$ cat src/rtl/prio_enc_pkg.sv
// Shared constants and helpers for the round-robin / fixed-priority encoder.
package prio_enc_pkg;

    localparam logic MODE_FIXED = 1'b0;
    localparam logic MODE_RR    = 1'b1;

    // Index width; a 2-input encoder still needs one bit.
    function automatic int idx_width(input int n);
        if (n <= 2) begin
            return 1;
        end else begin
            return $clog2(n);
        end
    endfunction

endpackage

$ cat src/rtl/prio_search.sv
// Combinational search: first set bit walking down from top_i with wrap-around.
module prio_search
    import prio_enc_pkg::*;
#(
    parameter int N  = 8,
    parameter int IW = idx_width(N)
) (
    input  logic [N-1:0]  req_i,
    input  logic [IW-1:0] top_i,
    input  logic [N-1:0]  excl_i,
    output logic          found_o,
    output logic [IW-1:0] idx_o
);

    logic [N-1:0] masked_s;
    logic [N-1:0] rot_s;
    int           top_s;
    int           src_s;
    int           sel_s;
    int           win_s;

    // Rotate so that top lands in bit N-1, take the highest set bit, rotate back.
    always_comb begin
        masked_s = req_i & ~excl_i;
        top_s    = (int'(top_i) >= N) ? (N - 1) : int'(top_i);
        rot_s    = '0;
        src_s    = 0;
        for (int j = 0; j < N; j++) begin
            src_s    = top_s + 1 + j;
            src_s    = (src_s >= N) ? (src_s - N) : src_s;
            rot_s[j] = masked_s[IW'(src_s)];
        end
        sel_s = 0;
        for (int j = 0; j < N; j++) begin
            sel_s = rot_s[j] ? j : sel_s;
        end
        win_s   = top_s + 1 + sel_s;
        win_s   = (win_s >= N) ? (win_s - N) : win_s;
        found_o = |rot_s;
        idx_o   = IW'(win_s);
    end

endmodule

$ cat src/rtl/prio_enc_rr.sv
// Registered N-input priority encoder/arbiter with fixed or round-robin order
// and a valid/ready grant handshake that never withdraws a presented grant.
module prio_enc_rr
    import prio_enc_pkg::*;
#(
    parameter  int N  = 8,
    localparam int IW = idx_width(N)
) (
    input  logic          clk_i,
    input  logic          rst_i,
    input  logic [N-1:0]  req_i,
    input  logic          rr_en_i,
    input  logic          gnt_ready_i,
    output logic          gnt_valid_o,
    output logic [IW-1:0] gnt_idx_o,
    output logic [N-1:0]  gnt_onehot_o
);

    localparam logic [IW-1:0] TOP_FIXED = IW'(N - 1);

    logic          gnt_valid_q, gnt_valid_d;
    logic [IW-1:0] gnt_idx_q,   gnt_idx_d;
    logic [N-1:0]  gnt_onehot_q, gnt_onehot_d;
    logic [IW-1:0] ptr_q,       ptr_d;

    logic          accept_s;
    logic          load_s;
    logic          rr_mode_s;
    logic [IW-1:0] top_s;
    logic [N-1:0]  others_s;
    logic [N-1:0]  excl_s;
    logic          found_s;
    logic [IW-1:0] win_idx_s;

    // Search control: the just-accepted index is skipped in round-robin
    // unless it is the only requester, so a lone request keeps full rate.
    always_comb begin
        rr_mode_s = (rr_en_i == MODE_RR);
        accept_s  = gnt_valid_q & gnt_ready_i;
        load_s    = ~gnt_valid_q | gnt_ready_i;
        top_s     = rr_mode_s ? ptr_q : TOP_FIXED;
        others_s  = req_i & ~gnt_onehot_q;
        if (accept_s && rr_mode_s && (|others_s)) begin
            excl_s = gnt_onehot_q;
        end else begin
            excl_s = '0;
        end
    end

    prio_search #(
        .N  (N),
        .IW (IW)
    ) u_search (
        .req_i   (req_i),
        .top_i   (top_s),
        .excl_i  (excl_s),
        .found_o (found_s),
        .idx_o   (win_idx_s)
    );

    // Grant register and pointer next-state.
    always_comb begin
        gnt_valid_d  = gnt_valid_q;
        gnt_idx_d    = gnt_idx_q;
        gnt_onehot_d = gnt_onehot_q;
        ptr_d        = ptr_q;
        if (load_s) begin
            if (found_s) begin
                gnt_valid_d             = 1'b1;
                gnt_idx_d               = win_idx_s;
                gnt_onehot_d            = '0;
                gnt_onehot_d[win_idx_s] = 1'b1;
            end else begin
                gnt_valid_d  = 1'b0;
                gnt_onehot_d = '0;
            end
        end else begin
            gnt_valid_d = gnt_valid_q;
        end
        if (accept_s && rr_mode_s) begin
            ptr_d = (gnt_idx_q == '0) ? TOP_FIXED : (gnt_idx_q - IW'(1));
        end else begin
            ptr_d = ptr_q;
        end
    end

    // State registers; reset discards any held grant immediately.
    always_ff @(posedge clk_i or posedge rst_i) begin
        if (rst_i) begin
            gnt_valid_q  <= 1'b0;
            gnt_idx_q    <= '0;
            gnt_onehot_q <= '0;
            ptr_q        <= TOP_FIXED;
        end else begin
            gnt_valid_q  <= gnt_valid_d;
            gnt_idx_q    <= gnt_idx_d;
            gnt_onehot_q <= gnt_onehot_d;
            ptr_q        <= ptr_d;
        end
    end

    assign gnt_valid_o  = gnt_valid_q;
    assign gnt_idx_o    = gnt_idx_q;
    assign gnt_onehot_o = gnt_onehot_q;

endmodule

$ cat config.mk
export PLATFORM = ihp-sg13g2
export DESIGN_NAME = prio_enc_rr
export DESIGN_NICKNAME = d
export VERILOG_FILES = /design/src/rtl/prio_enc_pkg.sv /design/src/rtl/prio_search.sv /design/src/rtl/prio_enc_rr.sv
export SDC_FILE = /design/constraint.sdc
export NUM_CORES = 1
export LEC_CHECK = 0
export ABC_AREA = 1
export BUFFER_PORTS_ARGS = -buffer_cell sg13g2_buf_1
export CORE_MARGIN = 35
export CORE_UTILIZATION = 35
export CTS_CLUSTER_DIAMETER = 100
export DETAILED_ROUTE_END_ITERATION = 10
export PLACE_DENSITY_LB_ADDON = 0.2
export SLEW_MARGIN = 5
export SYNTH_ARGS = -nofsm -noshare
export SYNTH_HDL_FRONTEND = slang
export SYNTH_SLANG_ARGS = --single-unit
$ cat constraint.sdc
create_clock -name clk_i -period 2.5 [get_ports clk_i]
set_clock_uncertainty 0.1 [all_clocks]
set_input_delay 0.5 -clock clk_i [delete_from_list [all_inputs] [get_ports clk_i]]
set_output_delay 0.5 -clock clk_i [all_outputs]
set_load 0.02 [all_outputs]
==> impl_metrics.json, run 1 <==
{
  "outcome": "finished clean",
  "maxSlewViolCount": 0,
  "cp-startpoint": "rr_en_i",
  "cts_setup_buffers": 0,
  "synth_comb_area_leader": "simple AND/OR/NAND/NOR gates",
  "hp-class": "reg2reg",
  "n_antenna_cell": 0,
  "swShare": 0.4307,
  "wl_metal3_um": 2560,
  "synth_compound_area_frac": 0.04876,
  "drv_fanout": 0,
  "core_mm2": 0.006592,
  "power_density_mw_per_mm2": 530.9,
  "worst_slack_ns": 0.3164,
  "vias": 1369,
  "syn_to_final_growth_pct": 13.50,
  "fmax_ghz": 0.4580,
  "cts_made_buffers": 5,
  "netlist_instances": 207,
  "clock_path_buffers": 2,
  "crit_chain": "buf_1, and3_1, buf_4, nand3_1, nand3_1, nand3_1, nand3_1, nand2_1, nor2_2, nand2_1, nand2_2, xnor2_1, nand3_1, nand2_2, nand2_2, nand2_2, nand3_1, nand2_1",
  "drt-vias-per-instance": 5.454,
  "p_leak_nw": 244.6,
  "worst_path_max_delay_cell": "and3_1",
  "r2r-start": "gnt_onehot_o[0]",
  "final_area_mm2": 0.002745,
  "remaining_drc_errors": 0,
  "synth_xor_area_frac": 0.03601,
  "slew_headroom": 0.9072,
  "critPathArrivalTime_ns": 2.15,
  "port_buffers": 23,
  "yosysUniqueCellTypes": 23,
  "wl_per_cell_um": 22.50,
  "mostFrequentLayoutCells": "nand3_1 (60), nand2_1 (51), buf_1 (37), inv_1 (21), dfrbpq_1 (15)",
  "netlist_area_mm2": 0.002419,
  "p_seq_frac": 0.353,
  "dieArea_mm2": 0.02345,
  "setup_tns_ns": 0,
  "worstSkewPairLatency_ns": 0.18,
  "max_cap_violations": 0,
  "place_hpwl_um": 4829,
  "nNetsFinal": 264,
  "nWellTaps": 0,
  "ys_seq_area_frac": 0.3038,
  "drive_gt1_frac": 0.1315,
  "path_clk_slew_ns": 0.03,
  "wl_um": 5647,
  "top_layer_used": "Metal4",
  "first_pass_iters": 4,
  "ios": 24,
  "ctsResizeCount": 0,
  "hold_start": "gnt_idx_o[2]",
  "cts_tree": "done",
  "fill_cells": 468,
  "max_stage_delay_ns": 0.16,
  "hold_viol": 0,
  "cts_sinks": 15,
  "htree_num_levels": 2,
  "clockPowerShare": 0.089,
  "muxShareOfSynthArea": 0,
  "layout_commonest_cell": "nand3_1",
  "crit_buf_inv": 2,
  "rsz0062_at_grt": "false",
  "avgSynthCellArea_um2": 11.68,
  "critPathRequiredTime_ns": 2.46,
  "ys_warn_count": 1,
  "power.internal_uw": 829.6,
  "wirelength_metal2_um": 3066,
  "route.metal4.wl_um": 20,
  "worstMarginPinSlew_ns": 0.2326,
  "grt_pass1_vias": 1478,
  "die_w_um": 153.1,
  "path_delay_family": "simple AND/OR/NAND/NOR gates",
  "path_max_fanout": 8,
  "grt_pass1_wl_um": 8877,
  "post-place-ws_ns": 0.1281,
  "grt_usage": 0.03306,
  "fp-row-count": 21,
  "min_period_ns": 2.184,
  "die_y_um": 153.1,
  "grt_max_degree": 9,
  "endpoint_kind": "flop",
  "syn-num-nets": 219,
  "synth-seq-cells": 15,
  "rrSetupSlack_ns": 0.48,
  "drtIter0Drc": 66,
  "switchingPower_uw": 627.7,
  "cp_common_cell": "nand3_1",
  "combPwrFrac": 0.558,
  "cts-hold-fix-buffers": 0,
  "antenna_found_initial": 0,
  "crit_path_start_kind": "input pin",
  "worstSetupPathType": "in2reg",
  "irDropWorstVdd_mv": 3.547,
  "dpl-instance-area_mm2": 0.002667,
  "cts_root_buf": "buf_4",
  "place_congestion": 0.4760,
  "synthSimpleGateAreaFrac": 0.5311,
  "min_period_over_period": 0.8734,
  "initial_utilization": 0.3669,
  "grt_overflow": 0,
  "finalSetupViolations": 0,
  "ant_nets": 0
}
path summary, 6_finish.rpt:
path | to | cells past startpoint
hold / removal | gnt_idx_o[2] | 2
hold reg to reg | gnt_idx_o[2] | 2
setup / recovery | gnt_onehot_o[0] | 18
max in group asynchronous | gnt_onehot_o[3] | 3
min in group asynchronous | gnt_onehot_o[6] | 2
setup reg to reg | gnt_onehot_o[0] | 23
flip-flops by register name, indices dropped and copies added (netlist names):
signal / cells
gnt_idx_o: 3
gnt_valid_o: 1
ptr_q: 3
gnt_onehot_o: 8
routing by layer:
layer   up-vias  global-route usage
Metal1      776                   -
Metal2      589             0.07718
Metal3        4             0.05698
Metal4        0                   0
Metal5        -                   0
through the flow:
step / util / hold slack (ns) / power (mW) / instances
detailed placement: 0.4046 / 0.2201 / 1.343 / 245
CTS: 0.4165 / 0.2336 / 1.479 / 251
global route: 0.4165 / 0.2622 / 1.595 / 251
finish: 0.4165 / 0.2294 / 1.457 / 251
global placement: 0.4046 / 0.2209 / 1.350 / 245
floorplan: - / 0.2000 / 1.100 / 207
layout make-up:
cell class                      count  area, um^2  share of cell area
Multi-Input combinational cell    166        1490              0.5426
Sequential cell                    15       734.8              0.2677
Timing Repair Buffer               42       319.3              0.1163
Inverter                           22       123.4             0.04494
Clock buffer                        5       72.58             0.02644
Clock inverter                      1       5.443            0.001983
power by group through the flow:
stage / Clock (mW) / Sequential (mW) / Combinational (mW)
6_report: 0.130 / 0.514 / 0.813
5_1_grt: 0.146 / 0.527 / 0.922
2_1_floorplan: 0 / 0.532 / 0.568
3_3_place_gp: 0 / 0.519 / 0.830
3_5_place_dp: 0 / 0.520 / 0.823
4_1_cts: 0.133 / 0.517 / 0.828
tightest hold or removal path, delay by kind of cell (launching register included):
| kind | cells | cell delay [ns] |
|---|---|---|
| AOI/OAI and AO/OA | 1 | 0.04 |
| and+or+nand+nor | 1 | 0.07 |
| DFF | 1 | 0.19 |
cell usage after synthesis:
| library cell | count | area share |
|---|---|---|
| nand3_1 | 60 | 0.23 |
| nand2_1 | 51 | 0.15 |
| inv_1 | 20 | 0.045 |
| dfrbpq_1 | 15 | 0.30 |
| nand2_2 | 14 | 0.063 |
| nor2_1 | 10 | 0.030 |
| a21oi_1 | 6 | 0.023 |
| xnor2_1 | 5 | 0.030 |
| nand2b_1 | 4 | 0.015 |
| nor2_2 | 4 | 0.018 |
| o21ai_1 | 4 | 0.015 |
| buf_8 | 2 | 0.020 |
| inv_2 | 2 | 0.0060 |
| a21o_1 | 1 | 0.0053 |
| a21oi_2 | 1 | 0.0060 |
| and2_1 | 1 | 0.0038 |
| and3_1 | 1 | 0.0053 |
| buf_2 | 1 | 0.0038 |
| buf_4 | 1 | 0.0060 |
| nor2b_1 | 1 | 0.0038 |
| nor2b_2 | 1 | 0.0053 |
| nor4_2 | 1 | 0.0090 |
| xor2_1 | 1 | 0.0060 |
logic make-up (layout without fill, tap and decap cells):
group	count (synthesis)	in the layout
flops	15	15
simple gates	148	148
buf+inv	26	70
compound gates	12	12
xor+xnor	6	6
Power figures use the tool's default switching activity.
==> run 2: changes to the inputs <==
Settings changed: ABC_AREA 1 to unset.
==> impl_metrics.json, run 2 <==
{
  "yosysMostFrequentCell": "and2_1",
  "irDropWorstVdd_mv": 4.531,
  "combPwrFrac": 0.615,
  "cts_root_buf": "buf_4",
  "die_y_um": 154.3,
  "place_inst": 252,
  "grt_pass1_wl_um": 10140,
  "ant_nets": 0,
  "critPathRequiredTime_ns": 2.46,
  "layout_commonest_cell": "buf_1",
  "maxSlewViolCount": 0,
  "netlist_area_mm2": 0.002489,
  "p_leak_nw": 224.9,
  "mostFrequentLayoutCells": "buf_1 (74), and2_1 (29), o21ai_1 (19), dfrbpq_1 (15), buf_2 (15)",
  "ys_warn_count": 1,
  "port_buffers": 23,
  "nNetsFinal": 280,
  "dieArea_mm2": 0.02382,
  "power_density_mw_per_mm2": 490.9,
  "clock_path_buffers": 2,
  "endpoint_kind": "flop",
  "finalSetupViolations": 0,
  "cts-hold-fix-buffers": 0,
  "drt-vias-per-instance": 6.199,
  "path_clk_slew_ns": 0.03,
  "yosysUniqueCellTypes": 28,
  "synth_top_area_cell": "dfrbpq_1",
  "place_congestion": 0.4844,
  "grt_pass1_vias": 1594,
  "r2r-start": "gnt_onehot_o[7]",
  "crit_path_start_kind": "input pin",
  "wl_um": 6587,
  "antenna_found_initial": 0,
  "min_period_over_period": 0.9776,
  "worstSetupPathType": "in2reg",
  "synthSimpleGateAreaFrac": 0.2952,
  "synth_compound_area_frac": 0.2105,
  "core_mm2": 0.006668,
  "hp-class": "reg2reg",
  "max_cap_violations": 0,
  "outcome": "finished clean",
  "netlist_instances": 170,
  "ios": 24,
  "synthTopCellsByArea": "dfrbpq_1 (30%), and2_1 (11%), a221oi_1 (8.2%)",
  "avgSynthCellArea_um2": 14.64,
  "die_w_um": 154.3,
  "min_period_ns": 2.444,
  "p_seq_frac": 0.307,
  "grt_overflow": 0,
  "n_antenna_cell": 0,
  "critPathArrivalTime_ns": 2.41,
  "clockPowerShare": 0.078,
  "fmax_ghz": 0.4092,
  "drv_fanout": 0,
  "cp-startpoint": "req_i[1]",
  "yosys-top-cells-count": "and2_1 (30), o21ai_1 (19), dfrbpq_1 (15), nand2_1 (15)",
  "nWellTaps": 0,
  "hold_viol": 0,
  "syn-num-nets": 182,
  "cts_tree": "done",
  "cts_sinks": 15,
  "yosys.area.top_type_share": 0.2952,
  "switchingPower_uw": 615.2,
  "worstMarginPinSlew_ns": 0.2397,
  "remaining_drc_errors": 0,
  "wl_per_cell_um": 24.67,
  "synth_comb_area_leader": "simple AND/OR/NAND/NOR gates",
  "first_pass_iters": 4,
  "initial_utilization": 0.3733,
  "hold_start": "gnt_onehot_o[2]",
  "slew_headroom": 0.9044,
  "cts_made_buffers": 5,
  "synth_xor_area_frac": 0.05248,
  "ys_seq_area_frac": 0.2952,
  "final_cells": 267,
  "drtIter0Drc": 163,
  "fp-row-count": 21,
  "largest_reg_flops": 8,
  "place_hpwl_um": 5507,
  "synth-seq-cells": 15,
  "syn_to_final_growth_pct": 34.84,
  "ys.flop_type": "dfrbpq_1",
  "drive_gt1_frac": 0.1423,
  "rsz0062_at_grt": "true",
  "htree_num_levels": 2,
  "p_total_mw": 1.648,
  "swShare": 0.3733,
  "setup_tns_ns": 0,
  "power.internal_mw": 1.032,
  "worstSkewPairLatency_ns": 0.18,
  "path_max_fanout": 8,
  "grt_usage": 0.03610,
  "grt_max_degree": 9,
  "vias": 1655,
  "muxShareOfSynthArea": 0.1057
}
-- run 2: critical path: stages --
cell,delay (ns)
buf_2,0.07
nand2b_1,0.04
nand4_1,0.12
buf_4,0.12
o21ai_1,0.14
a22oi_1,0.17
buf_2,0.12
mux4_1,0.21
o21ai_1,0.13
o21ai_1,0.11
a221oi_1,0.17
buf_2,0.12
xor2_1,0.21
a21o_1,0.16
-- run 2: per-layer routing --
metal | vias up | global-route usage | wire length (um)
Metal1 | 840 | - | -
Metal2 | 754 | 0.09705 | 3759
Metal3 | 61 | 0.05151 | 2508
Metal4 | 0 | 0.0007366 | 318
Metal5 | - | 0 | 0
-- run 2: what timing repair did --
action                     in CTS  in global routing
setup buffers                   0                  9
setup endpoints to repair       0                 11
resized for setup               0                 20
-- run 2: kinds of logic (layout without fill, tap and decap cells) --
kind of cell,count (synthesis),after routing
simple gates,83,83
compound gates,46,46
mux,9,9
xor+xnor,9,9
flops,15,15
buf+inv,8,105
-- run 2: path summary, 6_finish.rpt --
path / slack (ns) / endpoint / depth (start not counted)
max: 0.06 / gnt_onehot_o[4] / 14
min: 0.21 / gnt_onehot_o[2] / 2
max reg2reg: 0.18 / gnt_onehot_o[4] / 13
min reg2reg: 0.21 / gnt_onehot_o[2] / 2
max in group asynchronous: 1.42 / gnt_onehot_o[0] / 3
min in group asynchronous: 0.59 / gnt_idx_o[1] / 2
-- run 2: cell type report --
class	count	area [um^2]
Fill cell	402	3311
Multi-Input combinational cell	147	1698
Timing Repair Buffer	97	834.6
Sequential cell	15	734.8
Clock buffer	5	72.58
Inverter	2	10.89
Clock inverter	1	5.443
-- run 2: per-stage QoR --
step,hold slack [ns],worst slack (ns),instance area [um^2],util
floorplan,0.2185,0.1332,2489,-
global placement,0.2018,-0.1063,3101,0.4650
finish,0.2136,0.05612,3357,0.5034
global route,0.2457,-0.02837,3357,0.5034
detailed placement,0.2047,-0.1301,3101,0.4650
CTS,0.2143,0.03853,3179,0.4767
-- run 2: power groups by stage --
stage          sequential, mW  clock (mW)  combinational (mW)
5_1_grt                 0.518       0.143                1.09
4_1_cts                 0.506       0.133               0.956
3_3_place_gp            0.507           0               0.938
6_report                0.506       0.129                1.01
3_5_place_dp            0.511           0               0.947
2_1_floorplan           0.524           0               0.591
